--- src/rtl/pipeline_hazard_ctrl.sv ---
`default_nettype none
// ============================================================================
// Module   : pipeline_hazard_ctrl
// Purpose  : Central hazard controller for the 5-stage RV32 pipeline.
//            Produces per-stage stall/flush controls, E-stage forwarding
//            selects and the PC redirect. A single FSM sequences the three
//            multi-cycle events: taken-branch redirect (D flushed for
//            FLUSH_CYCLES cycles), load-use stall (LOAD_LAT cycles) and
//            data-memory wait.
// Ports    : clk                       rising-edge clock
//            rst                       asynchronous reset, active low
//            Rs1D/Rs2D, Rs1E/Rs2E      source registers in D / E
//            RdE/RdM/RdW               destination registers in E/M/W
//            LoadE                     E-stage instruction is a load
//            RegWriteM/RegWriteW       M/W instruction writes the RF
//            PCsrcE/PCtargetE          taken branch/jump and its target
//            mem_busy                  data memory not ready this cycle
//            StallF/D/E/M              hold pipeline register (PC for F)
//            FlushD/E/W                load bubble into D/E/W register
//            ForwardAE/BE              00 RF, 01 W result, 10 M ALU result
//            pc_redirect/pc_target     PC mux select and redirect target
//            ctrl_state                0 RUN, 1 REDIR, 2 LDSTALL, 3 MEMWAIT
// Revision : 1.0 - initial release
// ============================================================================
module pipeline_hazard_ctrl #(
    parameter int FLUSH_CYCLES = 2,
    parameter int LOAD_LAT     = 1
) (
    input  logic        clk,
    input  logic        rst,
    input  logic [4:0]  Rs1D,
    input  logic [4:0]  Rs2D,
    input  logic [4:0]  Rs1E,
    input  logic [4:0]  Rs2E,
    input  logic [4:0]  RdE,
    input  logic [4:0]  RdM,
    input  logic [4:0]  RdW,
    input  logic        LoadE,
    input  logic        RegWriteM,
    input  logic        RegWriteW,
    input  logic        PCsrcE,
    input  logic [31:0] PCtargetE,
    input  logic        mem_busy,
    output logic        StallF,
    output logic        StallD,
    output logic        StallE,
    output logic        StallM,
    output logic        FlushD,
    output logic        FlushE,
    output logic        FlushW,
    output logic [1:0]  ForwardAE,
    output logic [1:0]  ForwardBE,
    output logic        pc_redirect,
    output logic [31:0] pc_target,
    output logic [1:0]  ctrl_state
);

    // A length of 0 behaves like 1 (single detect cycle only).
    localparam int         c_FLUSH_EFF  = (FLUSH_CYCLES < 1) ? 1 : FLUSH_CYCLES;
    localparam int         c_LOAD_EFF   = (LOAD_LAT < 1) ? 1 : LOAD_LAT;
    localparam logic [3:0] c_FLUSH_INIT = 4'(c_FLUSH_EFF - 1);
    localparam logic [3:0] c_LOAD_INIT  = 4'(c_LOAD_EFF - 1);

    localparam logic [1:0] c_RUN     = 2'd0;
    localparam logic [1:0] c_REDIR   = 2'd1;
    localparam logic [1:0] c_LDSTALL = 2'd2;
    localparam logic [1:0] c_MEMWAIT = 2'd3;

    logic [1:0]  r_state;
    logic [3:0]  r_cnt;
    logic [31:0] r_pc_target;

    logic [1:0]  w_state_nxt;
    logic [3:0]  w_cnt_nxt;
    logic [31:0] w_target_nxt;
    logic        w_lw_haz;
    logic        w_cnt_last;
    logic        w_stall_f, w_stall_d, w_stall_e, w_stall_m;
    logic        w_flush_d, w_flush_e, w_flush_w;
    logic        w_redirect;

    // Forwarding: M has the younger result, so it wins over W.
    always_comb begin
        ForwardAE = 2'b00;
        ForwardBE = 2'b00;
        if (RegWriteM && (RdM != 5'd0) && (RdM == Rs1E))
            ForwardAE = 2'b10;
        else if (RegWriteW && (RdW != 5'd0) && (RdW == Rs1E))
            ForwardAE = 2'b01;
        if (RegWriteM && (RdM != 5'd0) && (RdM == Rs2E))
            ForwardBE = 2'b10;
        else if (RegWriteW && (RdW != 5'd0) && (RdW == Rs2E))
            ForwardBE = 2'b01;
    end

    assign w_lw_haz   = LoadE && (RdE != 5'd0) && ((RdE == Rs1D) || (RdE == Rs2D));
    assign w_cnt_last = (r_cnt == 4'd1) || (r_cnt == 4'd0);

    always_comb begin
        w_state_nxt  = r_state;
        w_cnt_nxt    = r_cnt;
        w_target_nxt = r_pc_target;
        w_stall_f    = 1'b0;
        w_stall_d    = 1'b0;
        w_stall_e    = 1'b0;
        w_stall_m    = 1'b0;
        w_flush_d    = 1'b0;
        w_flush_e    = 1'b0;
        w_flush_w    = 1'b0;
        w_redirect   = 1'b0;
        case (r_state)
            c_REDIR: begin
                // E already holds a bubble, so new branches/load hazards are ignored.
                w_flush_d = 1'b1;
                if (mem_busy) begin
                    {w_stall_f, w_stall_d, w_stall_e, w_stall_m, w_flush_w} = 5'b11111;
                end else begin
                    w_cnt_nxt = r_cnt - 4'd1;
                    if (w_cnt_last)
                        w_state_nxt = c_RUN;
                end
            end
            c_LDSTALL: begin
                w_stall_f = 1'b1;
                w_stall_d = 1'b1;
                w_flush_e = 1'b1;
                if (mem_busy) begin
                    {w_stall_e, w_stall_m, w_flush_w} = 3'b111;
                end else begin
                    w_cnt_nxt = r_cnt - 4'd1;
                    if (w_cnt_last)
                        w_state_nxt = c_RUN;
                end
            end
            default: begin
                // RUN, and MEMWAIT once memory is ready: MEMWAIT only differs
                // from RUN in what it reports on ctrl_state.
                if (mem_busy) begin
                    {w_stall_f, w_stall_d, w_stall_e, w_stall_m, w_flush_w} = 5'b11111;
                    w_state_nxt = c_MEMWAIT;
                end else begin
                    w_state_nxt = c_RUN;
                    if (PCsrcE) begin
                        w_redirect   = 1'b1;
                        w_target_nxt = PCtargetE;
                        w_flush_d    = 1'b1;
                        w_flush_e    = 1'b1;
                        if (c_FLUSH_EFF > 1) begin
                            w_cnt_nxt   = c_FLUSH_INIT;
                            w_state_nxt = c_REDIR;
                        end
                    end else if (w_lw_haz) begin
                        w_stall_f = 1'b1;
                        w_stall_d = 1'b1;
                        w_flush_e = 1'b1;
                        if (c_LOAD_EFF > 1) begin
                            w_cnt_nxt   = c_LOAD_INIT;
                            w_state_nxt = c_LDSTALL;
                        end
                    end
                end
            end
        endcase
    end

    always_ff @(posedge clk or negedge rst) begin
        if (!rst) begin
            r_state     <= c_RUN;
            r_cnt       <= 4'd0;
            r_pc_target <= 32'd0;
        end else begin
            r_state     <= w_state_nxt;
            r_cnt       <= w_cnt_nxt;
            r_pc_target <= w_target_nxt;
        end
    end

    // Controls are forced low for as long as reset is held, independent of inputs.
    assign StallF      = rst & w_stall_f;
    assign StallD      = rst & w_stall_d;
    assign StallE      = rst & w_stall_e;
    assign StallM      = rst & w_stall_m;
    assign FlushD      = rst & w_flush_d;
    assign FlushE      = rst & w_flush_e;
    assign FlushW      = rst & w_flush_w;
    assign pc_redirect = rst & w_redirect;
    assign pc_target   = !rst ? 32'd0 : (w_redirect ? PCtargetE : r_pc_target);
    assign ctrl_state  = r_state;

endmodule
`default_nettype wire

--- config.mk ---
export PLATFORM = asap7
export DESIGN_NAME = pipeline_hazard_ctrl
export DESIGN_NICKNAME = d
export VERILOG_FILES = /design/src/rtl/pipeline_hazard_ctrl.sv
export SDC_FILE = /design/constraint.sdc
export NUM_CORES = 1
export LEC_CHECK = 0
export BUFFER_PORTS_ARGS = -buffer_cell BUFx4_ASAP7_75t_R
export CAP_MARGIN = 20
export CORE_UTILIZATION = 51
export CORNER = WC
export CTS_BUF_LIST = BUFx8_ASAP7_75t_R BUFx16f_ASAP7_75t_R
export DETAILED_ROUTE_END_ITERATION = 8
export HOLD_SLACK_MARGIN = 12.0
export PLACE_DENSITY = 0.83
export SYNTH_ARGS = -nofsm -noshare
export SYNTH_HDL_FRONTEND = slang
export SYNTH_SLANG_ARGS = --single-unit
--- constraint.sdc ---
# times in ps, capacitances in fF
create_clock -name clk -period 506 [get_ports clk]
set_clock_uncertainty 10 [all_clocks]
set_input_delay 101.2 -clock clk [delete_from_list [all_inputs] [get_ports clk]]
set_output_delay 101.2 -clock clk [all_outputs]
set_load 2 [all_outputs]
==> reports/metrics.yaml, run 1 <==
status:
  status: "complete, but fails checks"
  violations: "setup timing"
sta:
  final_hold_viol_count: 0
  rsz0062_at_grt: "true"
  setup_viol: 36
  fin_crit_sh: 1.08
  slew_headroom: 0.732
  fin_crit_ps: 547
  worst_slack_ps: -41.5
  slew_violations: 0
  max_freq_ghz: 1.83
  worst_pin_slew_ps: 85.8
synthesis:
  yosys-top-cells-count: "OA21x2 (39), AND2x2 (38), DFFASRHQNx1 (38)"
  syn-mean-instance-area_sq_um: 0.146
  synth-seq-cells: 38
  synth.distinct_cells: 28
  ys_async_sr_fraction: 1.00
  synth_top_area_cell: "DFFASRHQNx1"
  synth_area_leaders: "DFFASRHQNx1 (36%), OA21x2 (10%), AND2x2 (8.4%), XNOR2x2 (8.1%), NOR2x2 (7.3%)"
  syn_area_sq_um: 39.8
  ys.flop_type: "DFFASRHQNx1"
  yosysWarnings: 1
  yosysTopAreaCellShare: 0.362
  synth_cells: 272
  ys_seq_area_frac: 0.362
  post-synth-top-count-cell: "OA21x2"
finish:
  utilization: 0.756
  diodes: 0
  area_delta_synth_final_pct: 44.5
  fin_area_sq_um: 57.5
  drive_gt1_frac: 0.696
  nets: 514
critical_path:
  crit_required_ps: 395
  r2r-start: "ctrl_state[1]$_DFFE_PN0P_"
  cp.arrival_ps: 436
  path_max_fanout: 10
  rr_endpoint: "r_cnt[3]$_DFFE_PN0P_"
  critical_path_class: "flip-flop to output pin"
  startpoint_type: "flip-flop"
  r2r_cells: 7
  r2r_slack_ps: 110
  end_kind: "output pin"
floorplanning:
  rows: 32
  die-width_um: 10.8
  die_area_sq_um: 117
  core_area_sq_um: 76.0
  start_util: 0.523
  io_pins: 120
  die_h_um: 10.8
placement:
  globalplace.congestion: 0.536
  hpwlAfterDp_um: 664
  port_buffers: 119
  pre_cts_ws_ps: 12.6
  placed_cell_area_sq_um: 55.3
cts:
  cts_root_buffer: "BUFx8"
  cts_hold_buf: 0
  clkLatencyLatePin_ps: 67
  cts_num_sinks: 38
  clk_pin_slew_ps: 23
  clock_path_buffers: 2
  cts_tree: "built"
  htreeDepth: 2
  cts_inserted_buffers: 5
power:
  power.density_mw_per_mm2: 8280
  leakagePower_nw: 769
  peakVddDrop_v: 0.00263
grt:
  grt_pass1_wl_um: 1340
  overflow: 0
  grt_pass1_vias: 2987
  grt_max_degree: 27
  grt_use_total: 0.0851
routing:
  routed-via-count: 2987
  drtIter0Drc: 53
  wirelength_um: 792
  antenna_left: 0
  wl_per_cell_um: 1.57
  vias_per_cell: 5.91
  drc: 0
  firstDrtPassIters: 3
hold_path:
  hold_class: "input port to asynchronous set/reset pin"
job:
  cap_viol_max_count: 0
## what timing repair did
item | in CTS | in global routing
pin swaps | 4 | 0
setup endpoints to repair | 37 | 37
gates resized for setup | 10 | 7
gates cloned | 1 | 0
setup buffers | 3 | 0
## sequential cells by signal (all words and copies together) (netlist names)
| signal | cells |
|---|---|
| r_pc_target | 32 |
| ctrl_state | 2 |
| r_cnt | 4 |
## worst max-delay path by stage
stage	to	from	slack, ps	cells past startpoint
6_report	pc_target[15]	ctrl_state[1]$_DFFE_PN0P_	-41	6
5_1_grt	pc_target[15]	ctrl_state[1]$_DFFE_PN0P_	-53	6
4_1_cts	pc_target[15]	ctrl_state[1]$_DFFE_PN0P_	-40	6
3_5_place_dp	pc_target[29]	mem_busy	13	7
3_3_place_gp	pc_target[2]	mem_busy	16	7
2_1_floorplan	pc_target[10]	ctrl_state[0]$_DFFE_PN0P_	44	6
## placed cells by master (no fill, tap or decap), types with 6 or more instances in the layout
cell         synthesis  routed
OA21x2              39      39
OR2x2               32      32
XOR2x2              10      10
TIEHIx1              1      38
XNOR2x2             20      20
AND2x2              38      33
NOR2x2              20      20
BUFx6f               0      12
INVx1               10      10
BUFx4                0     114
DFFASRHQNx1         38      38
NOR2x1              12      12
BUFx2                9       6
BUFx8                0       6
## power by group
part / switching (mW) / internal [mW] / total, mW
clock network: 0.0242 / 0.0327 / 0.0569
registers: 0.0253 / 0.122 / 0.148
logic: 0.104 / 0.167 / 0.271
total: 0.153 / 0.322 / 0.476
## layer usage
layer / GRT usage / vias up / routed length (um)
M7: 0 / - / 0
M4: 0.0388 / 72 / 76
M3: 0.157 / 190 / 367
M5: 0.0444 / 0 / 63
M2: 0.180 / 1539 / 285
M1: - / 1186 / -
M6: 0 / 0 / 0
## logic make-up after synthesis
kind of cell	count (synthesis)	share of synthesized area
DFF	38	0.362
other	1	0.00110
xor gates and xnor gates	31	0.125
buffers and inverters	24	0.0561
AOI/OAI and AO/OA	50	0.134
and+or+nand+nor	128	0.321
## area by class of cell
cell class              instances  area, sq um
clock buffers                   6         1.05
well taps                      64         1.87
multi-input cells             210         23.5
clock inverters                 2        0.146
tie cells                      38         1.66
fillers                       392         18.6
inverters                      10        0.437
flip-flops and latches         38         14.4
repair buffers                137         14.4
## per-stage QoR
stage                     hold WS [ps]  setup TNS, ps  power [mW]  cells
after floorplan                   63.0              0       0.338    309
after global placement            90.2              0       0.407    493
after detailed placement          90.0              0       0.410    493
after CTS                         34.4          -1088       0.476    505
after global routing              32.3          -1595       0.493    505
final                             32.7          -1128       0.476    505
## worst max-delay path, stage by stage, from the launching register on
cell and delay (ps):
DFFASRHQNx1 105, XNOR2x1 49, AND3x4 57, BUFx6f 40, AND2x2 37, OA21x2 36
BUFx4 41
Note: power is estimated with default switching activity, not from simulation.
==> inputs of run 2 (changes only) <==
- REMOVE_ABC_BUFFERS: not set -> 1
==> run 2 against run 1 <==
Net effect:
- the run still ends with setup timing unresolved
- count of clock-buffer cells in the layout down 1
- cell area up 9.5%
- sequential power about the same
- setup slack better by 0.86 ps
- maximum frequency up 0.16%
- critical path depth up 1
- non-clock buffer count up 12
- register-to-register slack about the same
- total power up 12%
- critical endpoint is now pc_target[22]
==> reports/metrics.yaml, run 2 (synthesis gave the netlist of run 1 again) <==
status:
  status: "complete, but fails checks"
  violations: "setup timing"
finish:
  nets: 527
  top_register: "r_pc_target"
  drive_gt1_frac: 0.726
  fin_area_sq_um: 62.9
  largest_register_ffs: 32
  diodes: 0
  fill_cells: 319
  stdcell_count: 517
  area_delta_synth_final_pct: 58.2
  final_cell_mix: "BUFx4 (82), BUFx6f (43), OA21x2 (39)"
  final_common_cell: "BUFx4"
floorplanning:
  rows: 32
  core_area_sq_um: 76.0
  start_util: 0.523
  die_area_sq_um: 117
  die_h_um: 10.8
  io_pins: 120
  die-width_um: 10.8
sta:
  setup_viol: 36
  fin_hold_ws_ps: 35.3
  fin_crit_ps: 547
  final_hold_viol_count: 0
  slew_headroom: 0.747
  worst_slack_ps: -40.6
  worst_pin_slew_ps: 81.1
  slew_violations: 0
  rsz0062_at_grt: "true"
  fin_crit_sh: 1.08
  max_freq_ghz: 1.83
cts:
  cts_num_sinks: 38
  htreeDepth: 2
  cts_root_buffer: "BUFx8"
  clk_pin_slew_ps: 23
  clkLatencyLatePin_ps: 66
  clock_path_buffers: 2
  cts_inserted_buffers: 5
  cts_tree: "built"
grt:
  grt_max_degree: 37
  grt_pass1_vias: 3135
  grt_pass1_wl_um: 1490
  grt_use_total: 0.0948
  overflow: 0
placement:
  port_buffers: 119
  pre_cts_ws_ps: 15.5
  globalplace.congestion: 0.537
  placed_cells: 490
  hpwlAfterDp_um: 666
  placed_cell_area_sq_um: 54.8
critical_path:
  path_max_fanout: 5
  end_kind: "output pin"
  crit_required_ps: 395
  startpoint_type: "flip-flop"
  cp.arrival_ps: 435
  critical_path_class: "flip-flop to output pin"
power:
  power.density_mw_per_mm2: 8450
  combPwrFrac: 0.623
  clkPwrFrac: 0.093
  peakVddDrop_v: 0.00244
  pwr-share-seq: 0.284
  p_sw_frac: 0.326
  p_int_mw: 0.358
  leakagePower_nw: 962
  net-switching-power_mw: 0.173
routing:
  drc: 0
  routed-via-count: 3107
  wl_m2_um: 309
  firstDrtPassIters: 4
  wl_m3_um: 456
  wl_m4_um: 108
  drtIter0Drc: 32
  antenna_left: 0
  wirelength_um: 910
  wl_per_cell_um: 1.76
  vias_per_cell: 6.01
hold_path:
  hold_class: "input port to asynchronous set/reset pin"
job:
  cap_viol_max_count: 0
## run 2: changes by cell type in the layout (fill, tap and decap cells not counted), moves of 3 or more
| cell | before | now |
|---|---|---|
| BUFx6f | 12 | 43 |
| AND2x4 | 5 | 22 |
| NOR2x1 | 12 | 2 |
| AND2x2 | 33 | 16 |
| BUFx3 | 4 | 1 |
| BUFx4 | 114 | 82 |
| NOR2x2 | 20 | 30 |
| BUFx12f | 1 | 9 |
| BUFx2 | 6 | 12 |
## run 2: metal layers
metal / GRT usage / vias to the layer above / part of all wire
M1: - / 1213 / -
M3: 0.199 / 213 / 0.50
M7: 0 / - / 0
M4: 0.0448 / 51 / 0.12
M5: 0.0285 / 0 / 0.040
M2: 0.190 / 1630 / 0.34
M6: 0 / 0 / 0
## run 2: critical path: stages, from the launching register on
cell and delay [ps]:
DFFASRHQNx1 103, XNOR2x1 52, BUFx3 40, AND3x4 52, BUFx6f 32, AND2x4 26
OA21x2 37, BUFx6f 27
## run 2: final timing paths
path	start	end	slack, ps	cells after the start
max in group asynchronous	rst	r_pc_target[18]$_DFFE_PN0P_	354	2
hold reg to reg	r_cnt[1]$_DFFE_PN0P_	r_cnt[1]$_DFFE_PN0P_	89	1
hold / removal	rst	r_pc_target[26]$_DFFE_PN0P_	35	1
min in group clk	r_cnt[1]$_DFFE_PN0P_	r_cnt[1]$_DFFE_PN0P_	89	1
setup / recovery	ctrl_state[1]$_DFFE_PN0P_	pc_target[22]	-41	7
setup reg to reg	ctrl_state[1]$_DFFE_PN0P_	r_pc_target[1]$_DFFE_PN0P_	111	7
## run 2: layout make-up
| type | count | area (sq um) | share of cell area |
|---|---|---|---|
| repair buffers | 149 | 18.2 | 0.289 |
| tie cells | 38 | 1.66 | 0.0264 |
| clock buffers | 5 | 0.875 | 0.0139 |
| flip-flops and latches | 38 | 14.4 | 0.229 |
| clock inverters | 2 | 0.117 | 0.00185 |
| well taps | 64 | 1.87 | 0.0297 |
| multi-input cells | 211 | 25.4 | 0.403 |
| inverters | 10 | 0.437 | 0.00695 |
## run 2: per-stage QoR
| step | utilization | TNS, ps | total power [mW] |
|---|---|---|---|
| after floorplan | - | -1423 | 0.328 |
| after global placement | 0.721 | 0 | 0.403 |
| after detailed placement | 0.721 | 0 | 0.406 |
| after CTS | 0.816 | -846 | 0.519 |
| after global routing | 0.827 | -1260 | 0.550 |
| final | 0.827 | -917 | 0.532 |
## run 2: power by group through the flow
| stage | clock (mW) | combinational (mW) | sequential (mW) |
|---|---|---|---|
| after global placement | 0 | 0.254 | 0.148 |
| after floorplan | 0 | 0.180 | 0.148 |
| after detailed placement | 0 | 0.257 | 0.149 |
| final | 0.0492 | 0.331 | 0.151 |
| after CTS | 0.0502 | 0.318 | 0.150 |
| after global routing | 0.0521 | 0.345 | 0.153 |
## run 2: what timing repair did
item	in CTS	in global routing
setup buffers	6	6
pin swaps	28	18
setup endpoints to repair	35	37
hold buffers	0	0
gates cloned	8	0
resized for setup	131	10
hold endpoints to repair	0	0
==> inputs of run 3 (changes only) <==
- ABC_AREA: not set -> 1
- CORE_UTILIZATION: 51 -> 50
- PLACE_DENSITY: 0.83 -> 0.82
==> run 3 against run 2 <==
Net effect:
- the run still ends with setup timing unresolved
- sequential share of layout area rose by 1.2 points
- sequential power fell by 4%
- flip-flop and latch count did not move
- cell count fell by 3.3%
- count of clock-buffer cells in the layout rose by 1
- total power fell by 4.7%
- core utilization fell by 3.3 points
- critical endpoint is now pc_target[24]
- highest routed layer unchanged
==> reports/metrics.yaml, run 3 <==
cts:
  clkLatencyLatePin_ps: 67
  cts_tree: "built"
  cts_root_buffer: "BUFx8"
  clock_path_buffers: 2
  cts_inserted_buffers: 5
  cts_hold_buf: 0
  htreeDepth: 2
  cts_num_sinks: 38
  clk_pin_slew_ps: 22
routing:
  drc: 0
  wl_per_cell_um: 1.69
  antenna_left: 0
  routed-via-count: 2846
  wl_m2_um: 282
  wl_m4_um: 124
  firstDrtPassIters: 3
  drtIter0Drc: 67
  wl_m3_um: 398
  top_layer: "M5"
  vias_per_cell: 5.69
  wirelength_um: 846
sta:
  worst_pin_slew_ps: 87.5
  slew_violations: 0
  rsz0062_at_grt: "true"
  fin_crit_sh: 1.12
  fin_crit_ps: 569
  final_hold_viol_count: 0
  slew_headroom: 0.727
  setup_viol: 35
  max_freq_ghz: 1.76
  worst_slack_ps: -62.8
synthesis:
  synth_top_area_cell: "DFFASRHQNx1"
  synth-seq-cells: 38
  ys_async_sr_fraction: 1.00
  ys_seq_area_frac: 0.379
  synth-compound-area-share: 0.135
  syn_area_sq_um: 38.0
  synth.distinct_cells: 28
  synth_cells: 247
  synthAdderAreaFrac: 0
  synth_area_leaders: "DFFASRHQNx1 (38%), AND2x4 (11%), OA21x2 (9.4%), NAND2x1 (8.1%), XNOR2x2 (7.2%)"
  syn-mean-instance-area_sq_um: 0.154
  synth-simple-area-share: 0.293
  post-synth-top-count-cell: "DFFASRHQNx1"
  ys.flop_type: "DFFASRHQNx1"
  synth_comb_area_leader: "simple AND/OR/NAND/NOR gates"
  yosysWarnings: 1
  synth-xor-area-share: 0.131
  yosys-top-cells-count: "DFFASRHQNx1 (38), NAND2x1 (35), OA21x2 (35)"
  yosysTopAreaCellShare: 0.379
floorplanning:
  die_area_sq_um: 115
  die-width_um: 10.7
  die_h_um: 10.7
  rows: 32
  core_area_sq_um: 75.1
  io_pins: 120
  start_util: 0.506
finish:
  top_register: "r_pc_target"
  regArea_sq_um: 14.4
  multiInputGateArea_sq_um: 22.8
  final_cell_mix: "BUFx4 (86), DFFASRHQNx1 (38), TIEHIx1 (38), BUFx6f (38), OA21x2 (35)"
  diodes: 0
  stdcell_count: 500
  fill_cells: 340
  area_delta_synth_final_pct: 57.0
  drive_gt1_frac: 0.679
  nets: 509
  fin_area_sq_um: 59.7
  final_common_cell: "BUFx4"
  largest_register_ffs: 32
hold_path:
  hold_class: "input port to asynchronous set/reset pin"
placement:
  globalplace.congestion: 0.541
  placed_cell_area_sq_um: 53.3
  pre_cts_ws_ps: 2.47
  port_buffers: 119
  hpwlAfterDp_um: 646
  placed_cells: 467
grt:
  overflow: 0
  grt_pass1_wl_um: 1260
  grt_max_degree: 22
  grt_pass1_vias: 2768
  grt_use_total: 0.0859
critical_path:
  startpoint_type: "flip-flop"
  cp.arrival_ps: 458
  crit_required_ps: 395
  critical_path_class: "flip-flop to output pin"
  r2r_cells: 8
  path_max_fanout: 6
  end_kind: "output pin"
power:
  power.density_mw_per_mm2: 8490
  total_power_mw: 0.507
  peakVddDrop_v: 0.00255
  leakagePower_nw: 739
status:
  violations: "setup timing"
  status: "complete, but fails checks"
job:
  cap_viol_max_count: 0
## run 3: cell count changes in the layout (fill, tap and decap cells not counted), moves of 9 or more
| cell | change |
|---|---|
| NOR2x2 | -26 |
| AND2x2 | -12 |
| NAND2x2 | +24 |
| NAND2x1 | +9 |
| BUFx2 | +15 |
| OR2x2 | -30 |
## run 3: per-layer routing
layer	GRT usage	up-vias
M1	-	1123
M2	0.187	1469
M3	0.158	207
M4	0.0476	47
M5	0.0330	0
M6	0	0
M7	0	-
## run 3: final cells by class
class | count | area share
Multi-Input combinational cell | 183 | 0.383
Tie cell | 38 | 0.0278
Clock inverter | 2 | 0.00244
Timing Repair Buffer | 158 | 0.288
Sequential cell | 38 | 0.241
Inverter | 11 | 0.00904
Clock buffer | 6 | 0.0176
Tap cell | 64 | 0.0313
## run 3: power breakdown
part	internal (mW)	switching, mW
logic	0.184	0.121
clock network	0.0327	0.0241
registers	0.122	0.0225
total	0.339	0.167
## run 3: repair_timing
action                     in CTS  in global routing
resized for setup              29                 77
setup endpoints to repair      37                 37
gates cloned                    0                  5
hold endpoints to repair        0                  0
setup buffers                   6                 15
pin swaps                       0                 11
## run 3: critical path: stages, from the launching register on
cell	delay [ps]
DFFASRHQNx1	96
XOR2x2	66
NOR2x2	25
BUFx6f	31
NAND2x2	24
BUFx6f	44
NAND2x2	16
OA21x2	30
AND2x4	29
BUFx6f	25
## run 3: final timing paths
check,start,end,slack (ps)
setup / recovery,ctrl_state[0]$_DFFE_PN0P_,pc_target[24],-63
hold / removal,rst,r_pc_target[24]$_DFFE_PN0P_,35
setup reg to reg,ctrl_state[0]$_DFFE_PN0P_,r_cnt[3]$_DFFE_PN0P_,87
hold reg to reg,r_cnt[1]$_DFFE_PN0P_,r_cnt[1]$_DFFE_PN0P_,81
max in group asynchronous,rst,r_pc_target[30]$_DFFE_PN0P_,298
min in group clk,PCtargetE[2],r_pc_target[2]$_DFFE_PN0P_,71
## run 3: kinds of logic (layout without fill, tap and decap cells)
family | after synthesis | count (layout)
AND/OR/NAND/NOR | 102 | 103
AO/OA/AOI/OAI | 49 | 49
flip-flops | 38 | 38
XOR/XNOR | 31 | 31
buffers and inverters | 26 | 177
other | 1 | 38
## run 3: stage by stage
stage	hold slack, ps	setup TNS (ps)	util
2_1_floorplan	63.0	-3999	-
3_3_place_gp	79.8	0	0.709
3_5_place_dp	80.3	0	0.709
4_1_cts	34.8	-1940	0.740
5_1_grt	33.9	-2453	0.795
6_report	34.7	-1885	0.795
